### src/rtl/pp_rd_arbiter.sv
// Read-request arbiter: picks one pending peripheral group and holds a
// one-hot request to the periplex encoder until ack or ack timeout.
module pp_rd_arbiter #(
  parameter int TOTAL_GRP     = 4,
  parameter int ARB_MODE      = 1,
  parameter int TIMEOUT_WIDTH = 8,
  parameter int TIMEOUT       = 200
) (
  input  logic                 clk,
  input  logic                 rst,
  input  logic [TOTAL_GRP-1:0] i_interrupt,
  input  logic [TOTAL_GRP-1:0] i_int_mask,
  input  logic                 rd_req_ack,
  output logic                 rd_req,
  output logic [TOTAL_GRP-1:0] rd_slave_id,
  output logic                 o_busy,
  output logic                 o_timeout,
  output logic [TOTAL_GRP-1:0] o_timeout_id
);

  localparam int PW = (TOTAL_GRP > 1) ? $clog2(TOTAL_GRP) : 1;
  localparam logic [PW:0] NGRP = (PW+1)'(TOTAL_GRP);
  localparam logic [TIMEOUT_WIDTH-1:0] TMO_LAST =
    TIMEOUT_WIDTH'(TIMEOUT - 1);

  typedef enum logic [1:0] {
    S_IDLE,
    S_REQ,
    S_GAP
  } state_t;

  state_t r_state;
  state_t w_next;

  logic [PW-1:0]            r_ptr;
  logic [PW-1:0]            r_win_idx;
  logic [TIMEOUT_WIDTH-1:0] r_timer;
  logic                     r_req;
  logic [TOTAL_GRP-1:0]     r_id;
  logic                     r_busy;
  logic                     r_tmo;
  logic [TOTAL_GRP-1:0]     r_tid;

  logic [TOTAL_GRP-1:0]     w_pending;
  logic [PW-1:0]            w_base;
  logic [2*TOTAL_GRP-1:0]   w_dbl;
  logic [TOTAL_GRP-1:0]     w_rot;
  logic [PW-1:0]            w_off;
  logic [PW:0]              w_sum;
  logic [PW-1:0]            w_win_idx;
  logic [TOTAL_GRP-1:0]     w_win_oh;
  logic [PW:0]              w_inc;
  logic [PW-1:0]            w_nxt_ptr;
  logic                     w_grant;
  logic                     w_rel;
  logic                     w_tmo;

  assign w_pending = i_interrupt & ~i_int_mask;
  assign w_base    = (ARB_MODE == 1) ? r_ptr : '0;

  // Rotate so the pointer's group sits at bit 0, then take the lowest bit.
  always_comb begin
    w_dbl = {w_pending, w_pending} >> w_base;
    w_rot = w_dbl[TOTAL_GRP-1:0];
    w_off = '0;
    for (int i = TOTAL_GRP - 1; i >= 0; i--) begin
      if (w_rot[i]) w_off = i[PW-1:0];
    end
    w_sum = {1'b0, w_base} + {1'b0, w_off};
    if (w_sum >= NGRP) w_sum = w_sum - NGRP;
    w_win_idx = w_sum[PW-1:0];
    w_win_oh  = TOTAL_GRP'(1) << w_win_idx;
  end

  always_comb begin
    w_inc = {1'b0, r_win_idx} + 1'b1;
    if (w_inc >= NGRP) w_inc = '0;
    w_nxt_ptr = w_inc[PW-1:0];
  end

  always_comb begin
    w_next  = r_state;
    w_grant = 1'b0;
    w_rel   = 1'b0;
    w_tmo   = 1'b0;
    unique case (r_state)
      S_IDLE: begin
        if (|w_pending) begin
          w_grant = 1'b1;
          w_next  = S_REQ;
        end
      end
      S_REQ: begin
        if (rd_req_ack) begin
          w_rel  = 1'b1;
          w_next = S_GAP;
        end else if (r_timer == TMO_LAST) begin
          w_rel  = 1'b1;
          w_tmo  = 1'b1;
          w_next = S_GAP;
        end
      end
      S_GAP:   w_next = S_IDLE;
      default: w_next = S_IDLE;
    endcase
  end

  always_ff @(posedge clk) begin
    if (rst) begin
      r_state   <= S_IDLE;
      r_ptr     <= '0;
      r_win_idx <= '0;
      r_timer   <= '0;
      r_req     <= 1'b0;
      r_id      <= '0;
      r_busy    <= 1'b0;
      r_tmo     <= 1'b0;
      r_tid     <= '0;
    end else begin
      r_state <= w_next;
      r_busy  <= (w_next != S_IDLE);
      r_tmo   <= w_tmo;
      if (w_grant) begin
        r_req     <= 1'b1;
        r_id      <= w_win_oh;
        r_win_idx <= w_win_idx;
        r_timer   <= '0;
      end else if (r_state == S_REQ) begin
        r_timer <= r_timer + 1'b1;
      end
      if (w_rel) begin
        r_req <= 1'b0;
        r_id  <= '0;
        if (ARB_MODE == 1) r_ptr <= w_nxt_ptr;
      end
      if (w_tmo) r_tid <= r_id;
    end
  end

  assign rd_req       = r_req;
  assign rd_slave_id  = r_id;
  assign o_busy       = r_busy;
  assign o_timeout    = r_tmo;
  assign o_timeout_id = r_tid;

endmodule
### config.mk
export PLATFORM = asap7
export DESIGN_NAME = pp_rd_arbiter
export DESIGN_NICKNAME = d
export VERILOG_FILES = /design/src/rtl/pp_rd_arbiter.sv
export SDC_FILE = /design/constraint.sdc
export NUM_CORES = 1
export LEC_CHECK = 0
export ABC_AREA = 1
export ABC_CLOCK_PERIOD_IN_PS = 390
export BUFFER_PORTS_ARGS = -buffer_cell BUFx2_ASAP7_75t_R
export CAP_MARGIN = 20
export CORE_UTILIZATION = 35
export CORNER = TC
export DETAILED_ROUTE_END_ITERATION = 6
export GPL_ROUTABILITY_DRIVEN = 0
export PLACE_DENSITY_LB_ADDON = 0.15
export SLEW_MARGIN = 20
export SYNTH_ARGS = -nofsm -noshare
export SYNTH_HDL_FRONTEND = slang
export SYNTH_SLANG_ARGS = --single-unit
### constraint.sdc
# times in ps, capacitances in fF
create_clock -name clk -period 390 [get_ports clk]
set_input_delay 78 -clock clk [delete_from_list [all_inputs] [get_ports clk]]
set_output_delay 78 -clock clk [all_outputs]
set_load 1 [all_outputs]
* Word-level counts from Yosys, hierarchy flattened
Cells that the tools add are included.
Storage, ports and cells: register bits 25, bits in latches 0, RAM bits 0, ROM bits 0, bits of input ports 11, output and inout bits 11, memories kept 0
Operators by class: add/sub/neg operators 4, multipliers 0, div/mod/pow operators 0, order comparisons 2, eq/ne operators 2, shift-type cells 2, muxes and demuxes 17, bitwise logic cells 2, reduce and logical (&&, ||, !) cells 5
Operators with widths (count):
- $mux W2 | 9
- $add A8 B1 Y8 const B | 1
- $eq A8 B8 Y1 const B | 1
- $shr A8 B2 Y4 | 1
- $mux W1 | 7
- $ge A3 B3 Y1 const B | 2
- $and A4 B4 Y4 | 1
- $not A4 Y4 | 1
- $pmux W2 S2 | 1
- $reduce_or A2 Y1 | 2
- $reduce_or A4 Y1 | 1
- $shl A1 B2 Y4 const A | 1
- $add A2 B1 Y3 const B | 1
- $add A2 B2 Y3 | 1
- $eq A2 B1 Y1 const B | 1
- $logic_not A2 Y1 | 1
- $reduce_bool A2 Y1 | 1
- $sub A2 B1 Y2 const B | 1

* Logic depth before layout (Yosys ltp)
Gate-level depths: netlist of run 1.
word-level depth 11, gate-level depth with buffers 12, gate-level depth less buffers 11

* Worst setup path after synthesis of run 1
No wires, ideal clock.
path kind in2reg, start point input i_int_mask[0], end point register r_id[0] (netlist: rd_slave_id[0]), setup time 20.7 ps, arrival time 258.9 ps, data required time 369.3 ps, setup slack 110.4 ps, stages 9, buffers on the path 0, cells stage by stage INVx1 -> NAND2x1 -> OAI21x1 -> OA21x2 -> AND2x2 -> INVx1 -> AOI21x1 -> OAI21x1 -> AOI21x1
On the way: longest elaborated chain between the ends 11
RTL lines:
- from (decl) | line 12 | input logic [TOTAL_GRP-1:0] i_int_mask,
- $not A4 Y4 (*) | line 58 | assign w_pending = i_interrupt & ~i_int_mask;
- $and A4 B4 Y4 (*) | line 58
- $shr A8 B2 Y4 | line 63 | w_dbl = {w_pending, w_pending} >> w_base;
- $mux W2 (4 in series) | line 67 | if (w_rot[i]) w_off = i[PW-1:0];
- $add A2 B2 Y3 | line 69 | w_sum = {1'b0, w_base} + {1'b0, w_off};
- $ge A3 B3 Y1 / $sub A2 B1 Y2 (equally long branches) | line 70 | if (w_sum >= NGRP) w_sum = w_sum - NGRP;
- $mux W2 | line 70
- $shl A1 B2 Y4 | line 72 | w_win_oh = TOTAL_GRP'(1) << w_win_idx;
- to (signal assigned) | line 125 | r_id <= w_win_oh;
- to (decl) | line 39 | logic [TOTAL_GRP-1:0] r_id;
Every way passes the cells marked *; elsewhere a longest branch is shown, timed or not. A chain may end at the register's enable or synchronous reset.

* Final worst setup path of run 1
start point register r_ptr[0], end point register r_id[3] (netlist: rd_slave_id[3])
On the way: longest elaborated chain between the ends 9
RTL lines:
- from (decl) | line 35 | logic [PW-1:0] r_ptr;
- from (signal assigned) | line 134 | if (ARB_MODE == 1) r_ptr <= w_nxt_ptr;
- $shr A8 B2 Y4 | line 63
- $mux W2 (4 in series) | line 67
- $add A2 B2 Y3 (*) | line 69
- $ge A3 B3 Y1 / $sub A2 B1 Y2 (equally long branches) | line 70
- $mux W2 (*) | line 70
- $shl A1 B2 Y4 (*) | line 72
Marked as above.

==> results of run 1 <==
## synthesized netlist by cell type, types with 2 or more instances
cell	instances
INVx1	39
AOI21x1	32
DFFHQNx1	25
OAI21x1	20
AND3x1	12
AO21x1	12
NOR2x1	10
AND2x2	8
NAND2x1	7
OA21x2	6
NAND2x2	5
NAND3x1	5
INVx2	2
NOR2x2	2
OAI22x1	2
## worst register-to-register path: cells and delay by family (launching register included)
family / cells / stage delay, ps
compound gates: 3 / 52
flops: 1 / 105
simple gates: 6 / 106
buf+inv: 2 / 49
## area by class of cell
cell class	instances	share of cell area (%)
clock buffers	4	2.397
flip-flops and latches	25	26.64
repair buffers	23	6.446
multi-input cells	127	51.09
inverters	42	7.032
well taps	60	6.393
## cells by family (layout without fill, tap and decap cells)
group / Yosys count / in the layout / synth area share [%]
flops: 25 / 25 / 30.67
xor+xnor: 2 / 2 / 1.350
buf+inv: 46 / 69 / 10.49
simple gates: 51 / 51 / 22.45
compound gates: 74 / 74 / 35.03
## routing by layer
layer  wire (um)  GRT usage [%]
M2           173          11.80
M3           157          8.410
M4            26          1.402
M5             8          1.751
M6             0              0
M7             0              0
## report_power, final
part	internal, mW	switching [mW]	total [mW]
Combinational	0.0242	0.0431	0.0674
Clock	0.0334	0.0244	0.0578
Sequential	0.0820	0.00476	0.0868
## flip-flops by register name, indices dropped and copies added, names as in the netlist
| signal | cells |
|---|---|
| r_timer | 8 |
| r_ptr | 2 |
| rd_req | 1 |
| r_win_idx | 2 |
| rd_slave_id | 4 |
| r_state | 2 |
| o_timeout_id | 4 |
| o_timeout | 1 |
| o_busy | 1 |
## worst min path at each step
stage | cells after the start | slack [ps] | to | start
floorplan | 1 | 52 | rd_req | rd_req
global placement | 1 | 54 | rd_req | rd_req
detailed placement | 1 | 54 | rd_req | rd_req
CTS | 2 | 47 | r_win_idx[0] | rst
global route | 2 | 46 | r_win_idx[0] | rst
finish | 2 | 47 | r_win_idx[0] | rst
==> key figures, run 1 <==
Global route
  – GRT Overall Usage: around 4.8%
  – Maximum number of pins on one net before global-route repair: 16
  – Vias in the first global route: ~1500
  – GRT overflow: 0
  – First-pass GRT wire length: 645 um

Critical path
  – CP arrival: 363 ps
  – WP buf/inv: 2
  – Reg2reg path depth: 11
  – Crit-path cells: BUFx6f, OAI21x1, AOI21x1, NOR2x2, NOR2x2, NAND2x2, NAND2x2, NAND2x2, INVx2, NAND3x1, AOI21x1
  – R2R setup slack: 63 ps
  – Critical-path top delay cell: DFFHQNx1
  – Family with the most delay on the worst path: simple AND/OR/NAND/NOR gates
  – Crit path to: rd_slave_id[3]
  – WP depth: 11
  – Critical path class: reg -> reg
  – Startpoint types: flop
  – CP Launch Point: r_ptr[0]
  – Critical Path Fanout Max: 7
  – Critical path's largest stage delay: roughly 100 ps
  – CP required: about 430 ps
  – Crit Reg-Reg Endpoint: rd_slave_id[3]
  – Most used cell, CP: NAND2x2
  – Crit path capture type: flop
  – Reg-to-Reg Start: r_ptr[0]

Logic synthesis
  – Synth cell types: 26
  – Top-area cell type share of the netlist area: 30.67%
  – Syn Inst Count: 198
  – Avg Cell Area, Syn: 0.1200 um^2
  – Synth warn: 1
  – Yosys reg bits: 25
  – Sequential share of the synthesized area: 30.67%
  – Cell taking the most area after synthesis: DFFHQNx1
  – Syn_nets: 209
  – Post-synth ARST share: 0%
  – Primary FF master, synth: DFFHQNx1
  – Post-Syn Area: 23.77 um^2
  – Dominant cells by area after synthesis: DFFHQNx1 31%, AOI21x1 16%, OAI21x1 9.8%

Power
  – Pwr dens: 7744 mW/mm^2
  – Final Power: 0.2119 mW
  – Leakage power: ~23 nW
  – Peak VDD IR: 1.618 mV

Clocking
  – Insertion delay to the later sink of the worst-skew pair: 51 ps
  – CTS Sinks: 25
  – Clock tree buffer depth: 2
  – Post-cts sizing count: 0
  – Post-CTS setup buffer count: 0
  – Num CTS Buffers: 3
  – H-tree depth: 1
  – Root Buffer: BUFx2
  – CTS tree: done
  – Post-CTS Hold Fix Bufs: 0
  – Clk slew on worst S/H paths: 46 ps

Detailed routing
  – Routed len/inst: 1.302 um
  – Drt total wl: 366 um
  – Via count: 1529
  – DR vias/cell: 5.441
  – Final ANT Viol Nets: 0
  – Starting DRC count in detailed routing: 17
  – DRC violations left: 0
  – Pre-Repair DR Iteration Count: 3

Die
  – Die height: about 10 um
  – Die area: 104.9 um^2
  – Starting Density: 35.74%
  – Die Wd: 10.24 um
  – Core Area: 66.48 um^2
  – Rows: 30
  – # IOs: 22

STA
  – Tcrit/Tclk final: 83.90%
  – RSZ-0062 raised after global routing: no
  – Slew Viols, Final: 0
  – Rel. slew slack: 66.51%
  – Setup TNS: 0 ps
  – F_max: 3056 MHz
  – Worst hold slack: around 47 ps
  – Final Hold Viols: 0
  – Tmin final: 327.2 ps
  – Worst-margin pin slew: ~110 ps
  – Final setup violation count: 0
  – PnR worst setup slack: 62.78 ps
  – Skew final: roughly 5.4 ps

Cells and area
  – Commonest non-fill, non-tap cell in the layout: INVx1
  – Final std cells w/o fill: 281
  – Util after Layout: 41.16%
  – Footprint of the multi-input gates: between 10 and 15 um^2
  – Filler cells: 332
  – Fin area: 27.37 um^2
  – Fraction of layout cells with a size suffix above 1: 23.98%
  – ANT cells: 0
  – Layout overhead on the synthesized area: 15.16%
  – Most frequent cells in the layout: 39 x INVx1, 32 x AOI21x1, 25 x DFFHQNx1
  – Nets@finish: 233
  – Area occupied by registers: 7.290 um^2

Status
  – Status: complete, no violations

Placement
  – IO Port Bufs: 21
  – Pre-CTS WS: 63.93 ps
  – Placed Area: 26.71 um^2
  – Placed Cells: 277
  – Post-DP HPWL: 313 um

Hold path
  – Hold WC Path Type: in -> reg

Run
  – Max-cap viol count: 0
Power figures use the tool's default switching activity.
==> run 2: changes to the inputs <==
ABC_CLOCK_PERIOD_IN_PS = 310   (was 390)
clock period = 310 ps   (was 390 ps; I/O delays follow)
==> run 2 against run 1 <==
Compared with the run above: via count is 3.1% higher; clock skew is 0.47 ps higher; critical endpoint unchanged; sequential power is 23% higher; worst setup slack worse by 49 ps; critical path type unchanged.
==> key figures, run 2 (synthesized netlist as in run 1, its figures left out) <==
Status
  – Status: complete, no violations

Critical path
  – CP required: 345 ps (-80 ps)
  – Critical Path Fanout Max: 12 (+5)
  – Crit path capture type: flop
  – Startpoint types: flop
  – CP arrival: 332 ps (-31 ps)
  – CP Launch Point: r_ptr[0]
  – Crit path to: rd_slave_id[3]
  – Critical path class: reg -> reg
  – Reg2reg path depth: 12 (+1)
  – R2R setup slack: 14 ps (-49 ps)
  – Crit Reg-Reg Endpoint: rd_slave_id[3]
  – Reg-to-Reg Start: r_ptr[0]

Die
  – Die height: 10.24 um (unchanged)
  – Core Area: 66.48 um^2 (unchanged)
  – # IOs: 22 (unchanged)
  – Starting Density: 35.74% (unchanged)
  – Rows: 30 (unchanged)
  – Die area: 104.9 um^2 (unchanged)
  – Die Wd: 10.24 um (unchanged)

Clocking
  – H-tree depth: 1 (unchanged)
  – Clock tree buffer depth: 2 (unchanged)
  – Insertion delay to the later sink of the worst-skew pair: 52 ps (about the same)
  – Root Buffer: BUFx2
  – Clk slew on worst S/H paths: 46 ps (about the same)
  – Num CTS Buffers: 3 (unchanged)
  – CTS tree: done
  – CTS Sinks: 25 (unchanged)

Cells and area
  – Top reg by flops: r_timer
  – Most frequent cells in the layout: 39 x INVx1, 32 x AOI21x1, 25 x DFFHQNx1
  – Max reg flops: 8 (unchanged)
  – Fraction of layout cells with a size suffix above 1: 25.33% (+1.4 points)
  – ANT cells: 0 (unchanged)
  – Nets@finish: 237 (+1.7%)
  – Layout overhead on the synthesized area: 16.69%
  – Commonest non-fill, non-tap cell in the layout: INVx1

Global route
  – First-pass GRT wire length: 634 um (-1.7%)
  – Maximum number of pins on one net before global-route repair: 16 (unchanged)
  – Vias in the first global route: 1447 (-1.2%)
  – GRT Overall Usage: 4.715% (-0.057 points)
  – GRT overflow: 0 (unchanged)

STA
  – PnR worst setup slack: 13.75 ps (-49.02 ps)
  – Slew Viols, Final: 0 (unchanged)
  – Worst-margin pin slew: 91.01 ps (-16.16 ps)
  – Setup TNS: 0 ps (unchanged)
  – RSZ-0062 raised after global routing: no
  – Tmin final: 296.2 ps (-30.98 ps)
  – Tcrit/Tclk final: 95.56% (+12 points)
  – F_max: 3376 MHz (+10%)
  – Final setup violation count: 0 (unchanged)
  – Skew final: 5.850 ps (+0.4693 ps)
  – Rel. slew slack: 71.56% (+5.1 points)
  – Final Hold Viols: 0 (unchanged)

Detailed routing
  – Routed len/inst: 1.330 um (+2.1%)
  – DRC violations left: 0 (unchanged)
  – Starting DRC count in detailed routing: 2 (-15)
  – Via count: 1576 (+3.1%)
  – Drt total wl: 379 um (+3.6%)
  – Final ANT Viol Nets: 0 (unchanged)
  – DR vias/cell: 5.530 (+1.6%)
  – Pre-Repair DR Iteration Count: 2 (-1)

Power
  – Pint: 0.1778 mW (+27%)
  – P_sw: 0.09184 mW (+27%)
  – Pwr dens: 9724 mW/mm^2 (+26%)
  – Net Sw Frac: 34.06% (-0.066 points)
  – Comb power frac: 33.3% (+1.5 points)
  – Sequential power share: 39.8% (-1.1 points)
  – Clk pwr share: 26.9% (-0.4 points)
  – Peak VDD IR: 2.494 mV (+54%)
  – Leakage power: 23.02 nW (+2.3%)

Placement
  – Pre-CTS WS: 13.15 ps (-50.78 ps)
  – IO Port Bufs: 21 (unchanged)
  – Post-DP HPWL: 313.6 um (+0.19%)

Hold path
  – Hold WC Path Type: in -> reg

Run
  – Max-cap viol count: 0 (unchanged)
## run 2: cell count changes in the layout (fill, tap and decap cells not counted), sizes merged
cell	change
BUF	+4
## run 2: cell type report
type / instances / area, um^2
clock buffer: 4 / 0.6561
fill: 346 / 38.75
inverter: 42 / 1.939
multi-input combinational: 127 / 13.98
sequential: 25 / 7.290
tap: 60 / 1.750
timing repair buffer: 27 / 2.114
## run 2: worst min path at each step
stage	start	to	slack (ps)	cells past startpoint
after floorplan	rd_req	rd_req	52	1
after global placement	rd_req	rd_req	54	1
after detailed placement	rd_req	rd_req	54	1
after CTS	rst	r_win_idx[0]	31	2
after global routing	rd_req_ack	o_timeout	29	3
final	rst	r_win_idx[0]	32	2
## run 2: through the flow
| step | hold WS [ps] | std cells | power (mW) | utilization (%) | cell area [um^2] |
|---|---|---|---|---|---|
| floorplan | 52.20 | 198 | 0.1878 | - | 23.77 |
| detailed placement | 54.16 | 280 | 0.2016 | 40.57 | 26.97 |
| global route | 29.29 | 285 | 0.2795 | 41.71 | 27.73 |
| finish | 31.88 | 285 | 0.2697 | 41.71 | 27.73 |
| global placement | 53.76 | 280 | 0.2018 | 40.57 | 26.97 |
| CTS | 30.90 | 284 | 0.2718 | 41.56 | 27.63 |
## run 2: critical path, stage by stage (launching register included)
cell and delay, ps:
DFFHQNx1 61, BUFx6f 30, INVx6 20, OAI21x1 20, AOI21x1 16, NOR2x1 24, NOR2x2 22, NAND2x2 15
NAND2x2 19, NAND2x2 15, INVx2 10, NAND3x1 11, AOI21x1 13
## run 2: repair_timing
item                                    CTS  global route
endpoints found under the setup margin    0             1
gates resized for setup                   0             1
setup buffers                             0             1
hold buffers                              0             0
## run 2: power groups by stage
stage	Sequential, mW	Combinational, mW	Clock [mW]
after floorplan	0.112	0.0759	0
after global routing	0.108	0.0947	0.0769
final	0.107	0.0897	0.0725
after CTS	0.107	0.0898	0.0746
after detailed placement	0.112	0.0896	0
after global placement	0.112	0.0897	0
## run 2: routing by layer
layer,GRT usage [%],up-vias,wire (um)
M3,8.318,47,164
M7,0,-,0
M5,1.626,0,8
M4,1.522,6,30
M2,11.61,823,175
M1,-,700,-
M6,0,0,0
==> run 3: changes to the inputs <==
BUFFER_PORTS_ARGS = unset   (was -buffer_cell BUFx2_ASAP7_75t_R)
DONT_BUFFER_PORTS = 1   (was unset)
REMOVE_ABC_BUFFERS = 1   (was unset)
==> run 3 against run 2 <==
Compared with the run above: global-route usage rose by 0.21 points; combinational power fell by 9.0%; worst hold slack got worse by 21 ps; register-to-register slack barely moved; core utilization fell by 2.9 points; die area did not move; clock-buffer cell count did not move; worst setup slack barely moved; first-iteration DRC count rose to 8.0 times the previous value; sequential power barely moved.
==> key figures, run 3 (synthesized netlist as in run 1, its figures left out) <==
Global route
  – GRT M2 Usage: 10.61% (-1.0 points)
  – Grt M4 use: 1.763% (+0.24 points)
  – First-pass GRT wire length: 653 um (+3.0%)
  – M3 GRT Util: 9.982% (+1.7 points)
  – Vias in the first global route: 1489 (+2.9%)
  – Gr busiest metal: M2
  – GRT Overall Usage: 4.927% (+0.21 points)
  – GRT overflow: 0 (unchanged)
  – Maximum number of pins on one net before global-route repair: 14 (-2)

Hold path
  – Worst hold path startpoint: rst
  – Hold WC Path Type: in -> reg
  – Worst Hold Depth: 2 (unchanged)
  – Hold worst-path end: o_timeout_id[3]

Cells and area
  – Most frequent cells in the layout: 39 x INVx1, 32 x AOI21x1, 25 x DFFHQNx1
  – Max reg flops: 8 (unchanged)
  – Top reg by flops: r_timer
  – Layout overhead on the synthesized area: 8.591%
  – Util after Layout: 38.82% (-2.9 points)
  – Commonest non-fill, non-tap cell in the layout: INVx1
  – ANT cells: 0 (unchanged)
  – Fraction of layout cells with a size suffix above 1: 17.65% (-7.7 points)
  – Fin area: 25.81 um^2 (-6.9%)
  – Nets@finish: 216 (-8.9%)

Power
  – Peak VDD IR: 1.380 mV (-45%)
  – Pwr dens: 8910 mW/mm^2 (-8.4%)
  – Sequential power share: 46.8% (+7.0 points)
  – P_sw: 0.08488 mW (-7.6%)
  – Final Power: 0.2299 mW (-15%)
  – Pint: 0.1450 mW (-18%)
  – Leakage power: 20.33 nW (-12%)
  – Net Sw Frac: 36.91% (+2.9 points)
  – Comb power frac: 35.5% (+2.2 points)
  – Clk pwr share: 17.7% (-9.2 points)

Die
  – # IOs: 22 (unchanged)
  – Die area: 104.9 um^2 (unchanged)
  – Die height: 10.24 um (unchanged)
  – Die Wd: 10.24 um (unchanged)
  – Rows: 30 (unchanged)
  – Core Area: 66.48 um^2 (unchanged)
  – Starting Density: 35.74% (unchanged)

STA
  – Tcrit/Tclk final: 95.55% (about the same)
  – F_max: 3376 MHz (about the same)
  – RSZ-0062 raised after global routing: no
  – Skew final: 4.120 ps (-1.730 ps)
  – Final setup violation count: 0 (unchanged)
  – Slew Viols, Final: 0 (unchanged)
  – Final Hold Viols: 0 (unchanged)
  – Worst-margin pin slew: 91.60 ps (+0.5929 ps)
  – Rel. slew slack: 71.37% (-0.19 points)
  – Tmin final: 296.2 ps (-0.03820 ps)

Detailed routing
  – Pre-Repair DR Iteration Count: 2 (unchanged)
  – Final ANT Viol Nets: 0 (unchanged)
  – Starting DRC count in detailed routing: 16 (+14)
  – Drt total wl: 387 um (+2.1%)
  – Via count: 1552 (-1.5%)
  – Routed len/inst: 1.466 um (+10%)
  – DR vias/cell: 5.879 (+6.3%)
  – DRC violations left: 0 (unchanged)

Critical path
  – Startpoint types: flop
  – CP required: 344 ps (about the same)
  – Critical path class: reg -> reg
  – Reg-to-Reg Start: r_ptr[0]
  – CP arrival: 331 ps (about the same)
  – Critical Path Fanout Max: 12 (unchanged)
  – R2R setup slack: 14 ps (about the same)
  – Crit Reg-Reg Endpoint: rd_slave_id[3]
  – Reg2reg path depth: 12 (unchanged)
  – Crit path capture type: flop

Clocking
  – Root Buffer: BUFx2
  – Post-cts sizing count: 0 (unchanged)
  – CTS tree: done
  – H-tree depth: 1 (unchanged)
  – Clk slew on worst S/H paths: 40 ps (-6 ps)
  – CTS Sinks: 25 (unchanged)
  – Clock tree buffer depth: 2 (unchanged)
  – Insertion delay to the later sink of the worst-skew pair: 49 ps (-3 ps)
  – Num CTS Buffers: 3 (unchanged)

Run
  – Max-cap viol count: 0 (unchanged)

Placement
  – Placed Area: 25.35 um^2 (-6.0%)
  – IO Port Bufs: 0 (-100%)
  – Post-DP HPWL: 328.7 um (+4.8%)

Status
  – Status: complete, no violations
[run 3: cell type report]
| class | instances | area, um^2 |
|---|---|---|
| clock buffers | 4 | 0.2916 |
| fillers | 341 | 40.68 |
| inverters | 42 | 1.925 |
| multi-input cells | 127 | 13.98 |
| flip-flops and latches | 25 | 7.290 |
| well taps | 60 | 1.750 |
| repair buffers | 6 | 0.5686 |
[run 3: worst max path at each step]
| stage | start | endpoint | slack (ps) | depth (start not counted) |
|---|---|---|---|---|
| 5_1_grt | r_ptr[0] | rd_slave_id[3] | 0.3 | 12 |
| 2_1_floorplan | r_ptr[0] | r_win_idx[1] | -30 | 10 |
| 3_5_place_dp | r_ptr[0] | r_win_idx[1] | 19 | 11 |
| 4_1_cts | r_ptr[0] | rd_slave_id[3] | 11 | 12 |
| 3_3_place_gp | r_ptr[0] | r_win_idx[1] | 23 | 11 |
| 6_report | r_ptr[0] | rd_slave_id[3] | 14 | 12 |
[run 3: metal layers]
layer / vias up / wire length [um]
M1: 658 / -
M2: 826 / 149
M3: 60 / 190
M4: 8 / 37
M5: 0 / 8
M6: 0 / 0
M7: - / 0
[run 3: metrics by stage]
step / hold slack [ps] / setup TNS [ps] / cells / worst slack, ps
final: 10.76 / 0 / 264 / 13.79
after global routing: 8.590 / 0 / 264 / 0.3029
after CTS: 9.832 / 0 / 263 / 10.67
after detailed placement: 54.88 / 0 / 258 / 19.34
after global placement: 53.92 / 0 / 258 / 22.68
after floorplan: 52.17 / -137.4 / 194 / -30.03
[run 3: power groups by stage]
stage / clock network (mW) / logic, mW / registers (mW)
2_1_floorplan: 0 / 0.0698 / 0.115
3_3_place_gp: 0 / 0.0807 / 0.112
3_5_place_dp: 0 / 0.0815 / 0.112
4_1_cts: 0.0421 / 0.0819 / 0.108
5_1_grt: 0.0446 / 0.0867 / 0.108
6_report: 0.0408 / 0.0816 / 0.108
[run 3: timing repair]
action,CTS,global route
hold buffers,1,0
hold endpoints to repair,1,0
setup buffers,0,1
endpoints found under the setup margin,0,1
[run 3: worst max-delay path, stage by stage (launching register included)]
cell      delay [ps]
DFFHQNx1          60
BUFx6f            30
INVx5             21
OAI21x1           20
AOI21x1           16
NOR2x1            24
NOR2x2            23
NAND2x2           15
NAND2x2           19
NAND2x2           14
INVx2             10
NAND3x1           11
AOI21x1           12
